**src/rtl/inst_loader.sv**
```systemverilog
// Instruction memory writer: buffers packed instruction fields in a small FIFO and
// drains them one word per cycle into consecutive instruction memory addresses.
module inst_loader #(
    parameter int unsigned ADDR_W     = 4,
    parameter int unsigned MEM_WORDS  = 16,
    parameter int unsigned FIFO_DEPTH = 4
) (
    input  logic              clk,
    input  logic              reset,
    input  logic              start,
    input  logic              in_valid,
    output logic              in_ready,
    input  logic [1:0]        in_op,
    input  logic [1:0]        in_src1,
    input  logic [1:0]        in_src2,
    input  logic [1:0]        in_dest,
    input  logic              in_last,
    output logic              mem_we,
    output logic [ADDR_W-1:0] mem_addr,
    output logic [7:0]        mem_wdata,
    output logic              busy,
    output logic              done,
    output logic              overflow,
    output logic [ADDR_W:0]   word_count
);

    localparam int unsigned PTR_W   = $clog2(FIFO_DEPTH);
    localparam int unsigned CNT_W   = PTR_W + 1;
    localparam int unsigned ENTRY_W = 9;

    typedef enum logic [1:0] {
        S_IDLE,
        S_LOAD,
        S_DONE
    } state_t;

    state_t             state;
    logic [ENTRY_W-1:0] fifo_mem [FIFO_DEPTH];
    logic [PTR_W-1:0]   rd_ptr;
    logic [PTR_W-1:0]   wr_ptr;
    logic [CNT_W-1:0]   count;
    logic               last_seen;
    logic [ADDR_W-1:0]  wr_addr;

    logic               fifo_full;
    logic               fifo_empty;
    logic               accept;
    logic               pop;
    logic [ENTRY_W-1:0] head;
    logic [7:0]         packed_word;

    assign packed_word = {in_op, in_src1, in_src2, in_dest};
    assign fifo_full   = (count == CNT_W'(FIFO_DEPTH));
    assign fifo_empty  = (count == '0);
    assign head        = fifo_mem[rd_ptr];

    // Ready depends only on registered state, never on in_valid.
    assign in_ready = (state == S_LOAD) && !fifo_full && !last_seen;
    assign busy     = (state == S_LOAD);
    assign accept   = in_valid && in_ready;
    assign pop      = (state == S_LOAD) && !fifo_empty;

    // FIFO storage: entry = {packed instruction, last flag}.
    always_ff @(posedge clk) begin
        if (accept) begin
            fifo_mem[wr_ptr] <= {packed_word, in_last};
        end
    end

    always_ff @(posedge clk or negedge reset) begin
        if (!reset) begin
            state      <= S_IDLE;
            rd_ptr     <= '0;
            wr_ptr     <= '0;
            count      <= '0;
            last_seen  <= 1'b0;
            wr_addr    <= '0;
            mem_we     <= 1'b0;
            mem_addr   <= '0;
            mem_wdata  <= '0;
            done       <= 1'b0;
            overflow   <= 1'b0;
            word_count <= '0;
        end else begin
            mem_we <= 1'b0;
            case (state)
                S_IDLE, S_DONE: begin
                    if (start) begin
                        state      <= S_LOAD;
                        rd_ptr     <= '0;
                        wr_ptr     <= '0;
                        count      <= '0;
                        last_seen  <= 1'b0;
                        wr_addr    <= '0;
                        done       <= 1'b0;
                        overflow   <= 1'b0;
                        word_count <= '0;
                    end
                end
                S_LOAD: begin
                    if (accept) begin
                        wr_ptr <= wr_ptr + PTR_W'(1);
                        if (in_last) begin
                            last_seen <= 1'b1;
                        end
                    end
                    if (accept && !pop) begin
                        count <= count + CNT_W'(1);
                    end else if (!accept && pop) begin
                        count <= count - CNT_W'(1);
                    end
                    if (pop) begin
                        rd_ptr     <= rd_ptr + PTR_W'(1);
                        mem_we     <= 1'b1;
                        mem_addr   <= wr_addr;
                        mem_wdata  <= head[ENTRY_W-1:1];
                        word_count <= word_count + (ADDR_W+1)'(1);
                        if (head[0]) begin
                            state   <= S_DONE;
                            done    <= 1'b1;
                            wr_addr <= wr_addr + ADDR_W'(1);
                        end else if (wr_addr == ADDR_W'(MEM_WORDS - 1)) begin
                            // Program too long: keep the final write, drop the rest.
                            state    <= S_DONE;
                            done     <= 1'b1;
                            overflow <= 1'b1;
                            rd_ptr   <= '0;
                            wr_ptr   <= '0;
                            count    <= '0;
                        end else begin
                            wr_addr <= wr_addr + ADDR_W'(1);
                        end
                    end
                end
                default: state <= S_IDLE;
            endcase
        end
    end

endmodule

```
**config.mk**
```make
export PLATFORM = asap7
export DESIGN_NAME = inst_loader
export DESIGN_NICKNAME = d
export VERILOG_FILES = /design/src/rtl/inst_loader.sv
export SDC_FILE = /design/constraint.sdc
export NUM_CORES = 1
export LEC_CHECK = 0
export BUFFER_PORTS_ARGS = -buffer_cell BUFx2_ASAP7_75t_R
export CORE_ASPECT_RATIO = 1.5
export CORE_MARGIN = 0.75
export CORE_UTILIZATION = 25
export CORNER = TC
export CTS_CLUSTER_DIAMETER = 15
export CTS_CLUSTER_SIZE = 10
export DETAILED_ROUTE_END_ITERATION = 8
export GPL_ROUTABILITY_DRIVEN = 0
export SKIP_CTS_REPAIR_TIMING = 1
export SLEW_MARGIN = 20
export SYNTH_ARGS = -nofsm -noshare
export SYNTH_HDL_FRONTEND = slang
export SYNTH_SLANG_ARGS = --single-unit
```
**constraint.sdc**
```tcl
# times in ps, capacitances in fF
create_clock -name clk -period 295 [get_ports clk]
set_input_delay 59 -clock clk [delete_from_list [all_inputs] [get_ports clk]]
set_output_delay 59 -clock clk [all_outputs]
set_load 5 [all_outputs]
```
# Word-level counts from Yosys, hierarchy flattened
# Memory sizes are Yosys's and may differ from the RTL's.
# Index checks and enable logic that the tools add are counted.
dict set report classes {
  addsub 6
  eq_ne 12
  muxes 45
  n_reduce_logical 23
}
# cell count
set ops {}
lappend ops {{2-bit two-way mux} 12}
lappend ops {{3-bit two-way mux} 6}
lappend ops {{4-bit two-way mux} 4}
lappend ops {{1-bit two-way mux} 12}
lappend ops {{2-bit one-hot mux with 2 select lines} 3}
lappend ops {{4-bit AND reduction} 3}
lappend ops {{5-bit two-way mux} 2}
lappend ops {{5-bit one-hot mux with 2 select lines} 1}
lappend ops {{4-bit one-hot mux with 2 select lines} 1}
lappend ops {{1-bit logical AND} 6}
lappend ops {{2-bit by 1-bit inequality test with 1-bit output (second input constant)} 3}
lappend ops {{2-bit inequality test (second input constant)} 3}
lappend ops {{1-bit one-hot mux with 2 select lines} 3}
lappend ops {{3-bit one-hot mux with 2 select lines} 1}
lappend ops {{3-bit AND reduction} 2}
lappend ops {{5-bit by 1-bit adder with 5-bit output (second input constant)} 1}
lappend ops {{1-bit logical NOT} 5}
lappend ops {{5-bit AND reduction} 1}
lappend ops {{2-bit by 1-bit adder with 2-bit output (second input constant)} 2}
lappend ops {{4-bit by 1-bit adder with 4-bit output (second input constant)} 1}
lappend ops {{4-bit == test (second input constant)} 1}
lappend ops {{2-bit AND reduction} 2}
lappend ops {{3-bit by 1-bit adder with 3-bit output (second input constant)} 1}
lappend ops {{3-bit == test (second input constant)} 1}
lappend ops {{9 further kinds} 9}
dict set report word_totals {
  ff_bits 34
  ram_bits 36
  input_bits 13
  output_inout_bits 22
  word_cells 99
  mem_count 1
}
# memory words word_bits rd rd_clocked_by_memory_dff write_ports line_no
set memory_table {}
lappend memory_table {fifo_mem 4 9 1 0 1 38} ;# logic [ENTRY_W-1:0] fifo_mem [FIFO_DEPTH];

# Depth between registers and ports, before layout
# Gate-level depths: netlist of run 1.
dict set report logic_depth {
  ltp_word 13
  ltp_mapped 7
  depth_no_buf 6
}

# Worst setup path before layout of run 1
# No wires, ideal clock.
dict set report synth_path {
  path_kind {register to register}
  from {reg rd_ptr[1]}
  to {reg wr_addr[2]}
  setup_time_ps 28.2
  t_arrival_ps 243.0
  t_required_ps 266.8
  path_slack_ps 23.8
  stages_incl_launch_ff 7
  n_path_buf 1
  synth_period_minus_slack_ps 271.2
  cell_sequence {DFFASRHQNx1 > INVx2 > OA211x2 > OR3x1 > BUFx3 > AO32x1 > OAI22x1}
}
dict set report synth_via {
  elab_chain_cells 4
  word_cells_on_any_way 6
  classes_between {eq/ne (1); mux (3); reduce/logical (1); memory (1)}
}
# element line_no
set synth_lines {}
lappend synth_lines {{start, declared} 39} ;# logic [PTR_W-1:0] rd_ptr;
lappend synth_lines {{start signal, assigned} 113} ;# rd_ptr <= rd_ptr + PTR_W'(1);
lappend synth_lines {{memory read 4 x 9 bit *} --}
lappend synth_lines {{4-bit two-way mux} 118} ;# if (head[0]) begin
lappend synth_lines {{4-bit two-way mux} 112} ;# if (pop) begin
lappend synth_lines {{4-bit one-hot mux with 2 select lines} 86} ;# case (state)
lappend synth_lines {{end signal, assigned} 121} ;# wr_addr <= wr_addr + ADDR_W'(1);
lappend synth_lines {{end signal, assigned} 131} ;# wr_addr <= wr_addr + ADDR_W'(1);
lappend synth_lines {{end, declared} 43} ;# logic [ADDR_W-1:0] wr_addr;
# Every way passes the cells marked *; elsewhere a longest branch is shown, timed or not. The select of a mux whose other input is x is not followed.
# A chain may end at the register's enable or synchronous reset.

# Worst setup path after layout of run 1
dict set report layout_path {
  from {reg state[0]}
  to {out in_ready}
}
dict set report layout_via {
  elab_chain_cells 3
}
# element line_no
set layout_lines {}
lappend layout_lines {{start, declared} 37} ;# state_t state;
lappend layout_lines {{start signal, assigned} 72} ;# state <= S_IDLE;
lappend layout_lines {{start signal, assigned} 89} ;# state <= S_LOAD;
lappend layout_lines {{start signal, assigned} 119} ;# state <= S_DONE;
lappend layout_lines {{2-bit by 1-bit == test with 1-bit output} 58} ;# assign in_ready = (state == S_LOAD) && !fifo_full && !last_seen;
lappend layout_lines {{1-bit logical AND (2 in a row)} 58}
lappend layout_lines {{end, declared} 12} ;# output logic in_ready,
# No other way between the ends.

==> results of run 1 <==
[per-layer routing]
metal  global-route usage  up-vias
M1                      -     1247
M2                 0.0957     1758
M3                  0.105      102
M4                 0.0144       31
M5                 0.0206        2
M6                      0        0
M7                      0        -
[cell usage after synthesis]
| library cell | n |
|---|---|
| NAND2x1 | 60 |
| INVx1 | 51 |
| OA21x2 | 50 |
| DFFHQNx1 | 36 |
| DFFASRHQNx1 | 34 |
| OA211x2 | 21 |
| OR3x1 | 14 |
| AO21x1 | 12 |
| AND3x1 | 8 |
| BUFx2 | 8 |
| AO32x1 | 5 |
| BUFx6f | 5 |
| NOR2x1 | 5 |
| OR4x1 | 5 |
| AND2x2 | 4 |
| BUFx12f | 3 |
| BUFx3 | 3 |
| NAND2x2 | 3 |
| OAI21x1 | 3 |
| XNOR2x2 | 3 |
| AOI21x1 | 2 |
| INVx2 | 2 |
| OR2x2 | 2 |
| AND2x4 | 1 |
| AO31x2 | 1 |
| INVx3 | 1 |
| OAI22x1 | 1 |
| OR5x1 | 1 |
| TIEHIx1 | 1 |
[metrics by stage]
step                 util  instances  hold WS [ps]
finish              0.305        551          18.2
global route        0.305        551          14.5
CTS                 0.303        549          16.4
detailed placement  0.291        533          61.0
global placement    0.291        533          60.5
floorplan               -        378          37.8
[state kept, by name (all words and copies together), names as in the netlist]
name and count:
count 3, done 1, fifo_mem 36, last_seen 1, mem_addr 4, mem_wdata 8, mem_we 1, overflow 1
rd_ptr 2, state 2, word_count 5, wr_addr 4, wr_ptr 2
[worst max-delay path by stage]
stage / endpoint / slack (ps)
after global placement: fifo_mem[3][4]$_DFFE_PP_ / 21
after CTS: in_ready / -35
after detailed placement: count[1]$_DFFE_PN0P_ / 17
after global routing: in_ready / -28
final: in_ready / -18
after floorplan: wr_addr[2]$_DFFE_PN0P_ / 24
[cells by family (layout without fill, tap and decap cells)]
kind of cell	after synthesis	after routing	share of synthesized area
XOR/XNOR	3	3	0.00998
AO/OA/AOI/OAI	95	95	0.211
AND/OR/NAND/NOR	103	103	0.194
other	1	34	0.000908
flip-flops	70	70	0.485
buffers and inverters	73	122	0.0992
[final cells by class]
type / count / area, um^2 / area share
clock buffer: 11 / 1.53 / 0.0266
clock inverter: 5 / 0.671 / 0.0117
inverter: 54 / 2.43 / 0.0423
multi-input combinational: 201 / 20.0 / 0.347
sequential: 70 / 23.4 / 0.406
tap: 124 / 3.62 / 0.0628
tie: 34 / 1.49 / 0.0258
timing repair buffer: 52 / 4.43 / 0.0770
[report_power, final]
part           internal [mW]  switching [mW]
Sequential             0.475          0.0903
Combinational          0.360           0.341
Clock                  0.109           0.111
Total                  0.944           0.543
==> summary.txt, run 1 <==
Timing
  – # setup viols final: 1
  – Max Clk Rate: ~3200 MHz
  – Setup ws final: -18.2 ps
  – Clock Skews: between 4 and 5 ps
  – Fin. Hold Viols: 0
  – Worst-margin pin slew: 158 ps
  – Slew headroom: 0.507
  – Final TNS setup: -18.2 ps
  – Minimum clock period: ~310 ps
  – RSZ-0062 raised after global routing: yes
  – Final Max Tran Viols: 0
  – Final period util: 1.06

Synth
  – Mean post-synth cell area: between 0.1 and 0.15 um^2
  – Seq/Total Area, Yosys: 0.485
  – Top cell type by total area after synthesis: DFFASRHQNx1
  – Distinct cells, synth: 29
  – Synth Instances: ~350
  – Largest cells by area after synthesis: DFFASRHQNx1 (27%), DFFHQNx1 (22%), NAND2x1 (11%)
  – Register bit total from synthesis: 70
  – Post-synthesis cell area: about 48 um^2
  – Synth top area share: 0.267
  – Synth warnings: 1

Worst setup path
  – Worst EP required: about 240 ps
  – Worst r2r dst: count[1]$_DFFE_PN0P_
  – Crit path kind: reg2out
  – RR Startpoint: count[0]$_DFFE_PN0P_
  – Critical path arrival: between 200 and 300 ps
  – Top delay family on crit path: flip-flops
  – Crit Path Max Fanout: 3
  – Slowest CP cell: DFFASRHQNx1
  – Reg2reg setup slack: about 13 ps
  – CP endpoint kind: output port
  – CP Launch Point: state[0]$_DFFE_PN0P_
  – Cell Chain, Critical Path: BUFx3 > INVx2 > AND2x4 > OA211x2 > BUFx6f
  – Setup crit start kind: register
  – WP buf/inv: 3
  – Critical path depth: 5
  – Worst stage delay on the critical path: roughly 70 ps
  – Reg2Reg Depth: 6

Die
  – CORE AREA: ~190 um^2
  – Die area: 237 um^2
  – Ports: 35
  – Die Y: ~19 um
  – Width of the chip: ~13 um
  – Rows: 62
  – Initial Util: 0.255

Clock network
  – Clock-pin slew on the worst setup and hold paths: between 20 and 30 ps
  – Clock Tree Root: BUFx4
  – CTS tree: built
  – CTS H-tree depth: 3
  – # clock sinks: 70
  – Clock latency on the worst-skew pair: about 64 ps
  – Clock buffer depth: 2
  – Cts bufs inserted: 9

Placement
  – DP Area: between 50 and 60 um^2
  – DP Wirelength: ~650 um
  – Worst slack, placed: about 17 ps
  – I/O Buffers: 34

Drt
  – Routed len/inst: approximately 1.6 um
  – Vias: roughly 3100
  – Via density per instance: between 5 and 6
  – M4 wire length: approximately 45 um
  – WL final: 901 um
  – Iteration-0 DRC Markers: 87
  – Drc violations: 0
  – Routed wl M3: a little under 500 um
  – First-pass DRT Iterations: 2
  – ANT nets after route: 0
  – M2 wire length: about 340 um

Finish
  – Ant. Diodes: 0
  – Layout overhead on the synthesized area: 19.4%
  – Fillers: 909
  – Layout net count: 435
  – Most frequent cells in the layout: NAND2x1 (60), INVx1 (50), OA21x2 (50)
  – Final Cell Area: between 50 and 60 um^2
  – Most common cell after layout, fill and taps aside: NAND2x1
  – Share of layout cells above drive strength 1: 0.368

Worst hold path
  – Hold EP: last_seen$_DFFE_PN0P_
  – Worst hold path depth: 2
  – Hold WC Path Type: in2reg
  – Worst hold start: in_valid

Status
  – Violated checks: negative setup slack
  – Run status: finished with violations

Global routing
  – Grt total ovfl: 0
  – First-pass GRT wire length: ~1400 um
  – Vias in the first global route: 3026
  – Largest net degree at the start of global routing: 35
  – GRT Overall Usage: 0.0486

Power
  – Total power divided by cell area: about 26000 nW/um^2
  – Peak VDD IR: 8.35 mV
  – LEAKAGE: 42.3 nW
  – Pwr Total: between 1 and 1.5 mW

Job
  – Max_cap viols: 0
(Power assumes the default switching activity.)
==> inputs of run 2 (changes only) <==
Settings changed: REMOVE_ABC_BUFFERS from default to 1.
==> summary.txt, run 2 (synthesis results as in run 1) <==
Status
  – Run status: finished with violations
  – Violated checks: negative setup slack

Die
  – Die area: 237 um^2 (unchanged)
  – Ports: 35 (unchanged)
  – Die Y: 18.5 um (unchanged)
  – Initial Util: 0.255 (unchanged)
  – CORE AREA: 189 um^2 (unchanged)
  – Width of the chip: 12.8 um (unchanged)
  – Rows: 62 (unchanged)

Clock network
  – # clock sinks: 70 (unchanged)
  – Clock buffer depth: 2 (unchanged)
  – Clock latency on the worst-skew pair: 62 ps (-2 ps)
  – Clock Tree Root: BUFx4
  – CTS H-tree depth: 3 (unchanged)
  – Cts bufs inserted: 9 (unchanged)
  – CTS tree: built
  – Clock-pin slew on the worst setup and hold paths: 22 ps (-3 ps)

Timing
  – Minimum clock period: 299 ps (-13.9 ps)
  – Max Clk Rate: 3340 MHz (+4.6%)
  – # setup viols final: 1 (unchanged)
  – Final Max Tran Viols: 0 (unchanged)
  – Worst hold slack: 20.6 ps (+2.37 ps)
  – RSZ-0062 raised after global routing: yes
  – Final TNS setup: -4.32 ps (+13.9 ps)
  – Final period util: 1.01 (-0.0471)
  – Setup ws final: -4.32 ps (+13.9 ps)
  – Clock Skews: 3.75 ps (-0.580 ps)
  – Worst-margin pin slew: 160 ps (+1.98 ps)
  – Slew headroom: 0.500 (-0.00618)
  – Fin. Hold Viols: 0 (unchanged)

Power
  – LEAKAGE: 42.8 nW (+1.1%)
  – Total power divided by cell area: 25800 nW/um^2 (-0.35%)
  – Net Sw Frac: 0.358 (-0.00687)
  – Net Sw Power: 532 uW (-2.1%)
  – Clk pwr share: 0.134 (-0.014)
  – Pint: 952 uW (+0.91%)
  – Logic pwr share: 0.487 (+0.015)
  – Pwr Total: 1.48 mW (-0.17%)
  – Peak VDD IR: 8.06 mV (-3.4%)
  – Flop pwr share: 0.379 (about the same)

Global routing
  – M3 usage in global routing: 0.0995 (-0.00520)
  – Largest net degree at the start of global routing: 35 (unchanged)
  – GRT Overall Usage: 0.0479 (-0.000612)
  – Grt total ovfl: 0 (unchanged)
  – M2 Track Usage GR: 0.103 (+0.00711)
  – Most Crowded Layer GR: M2
  – Vias in the first global route: 3053 (+0.89%)
  – M4 Use GR: 0.0134 (-0.00102)
  – First-pass GRT wire length: 1450 um (-0.14%)

Finish
  – Multi-input combinational cell area: 20.0 um^2 (unchanged)
  – Largest registers: fifo_mem (36), mem_wdata (8), word_count (5)
  – FF+latch area: 23.4 um^2 (unchanged)
  – Fillers: 894 (-1.7%)
  – Top reg by flops: fifo_mem
  – Layout net count: 440 (+1.1%)
  – Share of layout cells above drive strength 1: 0.375 (+0.00732)
  – Layout overhead on the synthesized area: 19.6%
  – Most frequent cells in the layout: NAND2x1 (60), INVx1 (50), OA21x2 (50)
  – Most common cell after layout, fill and taps aside: NAND2x1
  – Ant. Diodes: 0 (unchanged)
  – Max reg flops: 36 (unchanged)

Drt
  – First-pass DRT Iterations: 2 (unchanged)
  – Drc violations: 0 (unchanged)
  – ANT nets after route: 0 (unchanged)
  – Routed len/inst: 1.61 um (-1.8%)
  – WL final: 893 um (-0.89%)
  – Vias: 3148 (+0.25%)
  – Via density per instance: 5.66 (-0.65%)
  – Iteration-0 DRC Markers: 107 (+23%)

Worst setup path
  – CP endpoint kind: output port
  – Worst EP required: 236 ps (about the same)
  – Reg2reg setup slack: 18 ps (+5 ps)
  – Setup crit start kind: register
  – Worst r2r dst: count[1]$_DFFE_PN0P_
  – Crit Path Max Fanout: 5 (+2)
  – Critical path arrival: 240 ps (-14 ps)
  – RR Startpoint: count[0]$_DFFE_PN0P_
  – Crit path kind: reg2out
  – Reg2Reg Depth: 6 (unchanged)

Placement
  – DP Wirelength: 647 um (-0.60%)
  – I/O Buffers: 34 (unchanged)

Job
  – Max_cap viols: 0 (unchanged)

Worst hold path
  – Hold WC Path Type: in2async
## run 2: cell types whose count changed in the layout (fill, tap and decap cells not counted), sizes merged
cell and change:
INV -2, CKINVDC -1, BUF +8
## run 2: metrics by stage
| stage | setup WS, ps | cell area [um^2] | cells | utilization |
|---|---|---|---|---|
| finish | -4.32 | 57.6 | 556 | 0.305 |
| global route | -12.0 | 57.6 | 556 | 0.305 |
| CTS | -26.1 | 57.2 | 552 | 0.303 |
| detailed placement | 18.6 | 55.4 | 536 | 0.293 |
| global placement | 22.3 | 55.4 | 536 | 0.293 |
| floorplan | -66.8 | 47.3 | 359 | - |
## run 2: worst max-delay path by stage
stage,startpoint,end
2_1_floorplan,rd_ptr[0]$_DFFE_PN0P_,wr_addr[1]$_DFFE_PN0P_
3_3_place_gp,in_valid,fifo_mem[3][4]$_DFFE_PP_
3_5_place_dp,in_valid,fifo_mem[3][1]$_DFFE_PP_
4_1_cts,state[0]$_DFFE_PN0P_,in_ready
5_1_grt,state[0]$_DFFE_PN0P_,in_ready
6_report,state[0]$_DFFE_PN0P_,in_ready
## run 2: critical path, stage by stage (launching register included)
cell and delay (ps):
DFFASRHQNx1 63, BUFx3 24, INVx2 8, AND2x4 20
OA211x2 41, BUFx6f 22
## run 2: metal layers
layer | up-vias | wire (um)
M7 | - | 0
M6 | 0 | 0
M5 | 0 | 25
M4 | 25 | 50
M3 | 108 | 460
M2 | 1758 | 357
M1 | 1257 | -
## run 2: power groups by stage
stage	registers, mW	clock network [mW]	logic (mW)
floorplan	0.591	0	0.533
CTS	0.565	0.201	0.711
global route	0.572	0.209	0.763
detailed placement	0.575	0	0.708
global placement	0.574	0	0.702
finish	0.563	0.199	0.723
## run 2: layout make-up
type / instances / share of cell area
multi-input cells: 201 / 0.347
repair buffers: 57 / 0.0863
well taps: 124 / 0.0627
inverters: 54 / 0.0422
clock buffers: 14 / 0.0281
clock inverters: 2 / 0.00253
flip-flops and latches: 70 / 0.406
tie cells: 34 / 0.0258
==> inputs of run 3 (changes only) <==
==> constraint.sdc (replaced) <==
# times in ps, capacitances in fF
create_clock -name clk -period 295 [get_ports clk]
set_input_delay 29.5 -clock clk [delete_from_list [all_inputs] [get_ports clk]]
set_output_delay 29.5 -clock clk [all_outputs]
set_load 5 [all_outputs]
==> summary.txt, run 3 (synthesis results as in run 1) <==
Power
  – Peak VDD IR: 9.46 mV (+17%)
  – Pwr Total: 1.47 mW (-1.0%)
  – LEAKAGE: 42.9 nW (+0.29%)
  – Total power divided by cell area: 25200 nW/um^2 (-2.0%)

Timing
  – # setup viols final: 0 (-1)
  – Max Clk Rate: 3480 MHz (+4.3%)
  – Slew headroom: 0.518 (+0.0179)
  – Final Max Tran Viols: 0 (unchanged)
  – Final period util: 0.973 (-0.0416)
  – Worst-margin pin slew: 154 ps (-5.74 ps)
  – Worst hold slack: 5.10 ps (-15.5 ps)
  – Clock Skews: 3.71 ps (-0.0415 ps)
  – RSZ-0062 raised after global routing: yes
  – Minimum clock period: 287 ps (-12.3 ps)
  – Fin. Hold Viols: 0 (unchanged)

Clock network
  – # clock sinks: 70 (unchanged)
  – Clock buffer depth: 2 (unchanged)
  – CTS H-tree depth: 3 (unchanged)
  – Cts bufs inserted: 9 (unchanged)
  – Clock-pin slew on the worst setup and hold paths: 23 ps (about the same)
  – CTS tree: built
  – Clock Tree Root: BUFx4
  – Clock latency on the worst-skew pair: 63 ps (about the same)

Finish
  – Layout net count: 452 (+2.7%)
  – Most frequent cells in the layout: NAND2x1 (60), INVx1 (51), OA21x2 (50)
  – Fillers: 892 (-0.22%)
  – Ant. Diodes: 0 (unchanged)
  – Max reg flops: 36 (unchanged)
  – Largest registers: fifo_mem (36), mem_wdata (8), word_count (5)
  – Most common cell after layout, fill and taps aside: NAND2x1
  – Layout overhead on the synthesized area: 20.8%
  – Top reg by flops: fifo_mem
  – Post-Layout Cell Count: 568 (+2.2%)
  – Share of layout cells above drive strength 1: 0.390 (+0.0146)

Drt
  – Vias: 3219 (+2.3%)
  – WL final: 913 um (+2.2%)
  – Iteration-0 DRC Markers: 61 (-43%)
  – Drc violations: 0 (unchanged)
  – ANT nets after route: 0 (unchanged)
  – Via density per instance: 5.67 (about the same)
  – Routed len/inst: 1.61 um (about the same)
  – First-pass DRT Iterations: 4 (+2)

Die
  – Die area: 237 um^2 (unchanged)
  – Ports: 35 (unchanged)
  – Width of the chip: 12.8 um (unchanged)
  – Rows: 62 (unchanged)
  – CORE AREA: 189 um^2 (unchanged)
  – Initial Util: 0.255 (unchanged)
  – Die Y: 18.5 um (unchanged)

Worst setup path
  – Slowest CP cell: DFFASRHQNx1
  – WP buf/inv: 3 (unchanged)
  – Worst EP required: 266 ps (+30 ps)
  – Worst stage delay on the critical path: 68 ps (+5 ps)
  – CP endpoint kind: output port
  – Top delay family on crit path: flip-flops
  – Setup crit start kind: register
  – Critical path arrival: 258 ps (+17 ps)
  – Crit path kind: reg2out
  – Cell Chain, Critical Path: BUFx3 > INVx1 > AND2x4 > OA211x2 > BUFx6f
  – Crit Path Max Fanout: 5 (unchanged)

Status
  – Run status: completed

Worst hold path
  – Hold WC Path Type: in2async

Global routing
  – First-pass GRT wire length: 1450 um (+0.28%)
  – GRT Overall Usage: 0.0486 (+0.000691)
  – Vias in the first global route: 2954 (-3.2%)
  – Grt total ovfl: 0 (unchanged)
  – Largest net degree at the start of global routing: 35 (unchanged)

Job
  – Max_cap viols: 0 (unchanged)

Placement
  – Placed cell count: 534 (-0.37%)
  – DP Wirelength: 651 um (+0.74%)
  – I/O Buffers: 34 (unchanged)
## run 3: cell count changes in the layout (fill, tap and decap cells not counted)
cell	before	now
BUFx2	34	47
BUFx6f	8	5
BUFx10	2	0
BUFx3	16	18
BUFx4	10	9
BUFx8	0	1
INVx1	50	51
INVx2	3	2
INVx5	0	1
INVx6	0	1
## run 3: power breakdown
| part | switching (mW) | internal, mW | total, mW | leakage (nW) |
|---|---|---|---|---|
| registers | 0.0884 | 0.475 | 0.564 | 13.8 |
| logic | 0.346 | 0.372 | 0.718 | 27.1 |
| clock network | 0.104 | 0.0827 | 0.187 | 1.95 |
## run 3: layout make-up
class | instances | area [um^2] | area share
Clock buffer | 12 | 1.28 | 0.0220
Clock inverter | 4 | 0.365 | 0.00626
Inverter | 54 | 2.42 | 0.0416
Multi-Input combinational cell | 201 | 20.0 | 0.343
Sequential cell | 70 | 23.4 | 0.402
Tap cell | 124 | 3.62 | 0.0621
Tie cell | 34 | 1.49 | 0.0256
Timing Repair Buffer | 69 | 5.66 | 0.0972
## run 3: path summary, 6_finish.rpt
| path | endpoint | start | slack (ps) | cells after the start |
|---|---|---|---|---|
| max | in_ready | state[0]$_DFFE_PN0P_ | 8 | 5 |
| min | mem_we$_DFF_PN0_ | reset | 5 | 2 |
| max reg2reg | count[1]$_DFFE_PN0P_ | count[0]$_DFFE_PN0P_ | 18 | 6 |
| min reg2reg | done$_DFFE_PN0P_ | done$_DFFE_PN0P_ | 58 | 1 |
| max in group asynchronous | mem_wdata[7]$_DFFE_PN0P_ | reset | 256 | 2 |
| min in group clk | fifo_mem[1][5]$_DFFE_PP_ | in_src1[0] | 9 | 3 |
## run 3: through the flow
| step | setup TNS [ps] | setup slack (ps) | instance area (um^2) | utilization |
|---|---|---|---|---|
| finish | 0 | 7.97 | 58.2 | 0.308 |
| global route | -1.93 | -1.93 | 58.2 | 0.308 |
| CTS | -0.873 | -0.873 | 56.7 | 0.300 |
| detailed placement | 0 | 5.26 | 55.1 | 0.292 |
| global placement | 0 | 11.2 | 55.1 | 0.292 |
| floorplan | -659 | -66.8 | 47.3 | - |
## run 3: routing by layer
layer | share of wire | wire length (um) | GRT usage
M6 | 0 | 0 | 0
M3 | 0.52 | 475 | 0.101
M2 | 0.39 | 356 | 0.0989
M5 | 0.034 | 31 | 0.0206
M4 | 0.055 | 50 | 0.0166
M7 | 0 | 0 | 0
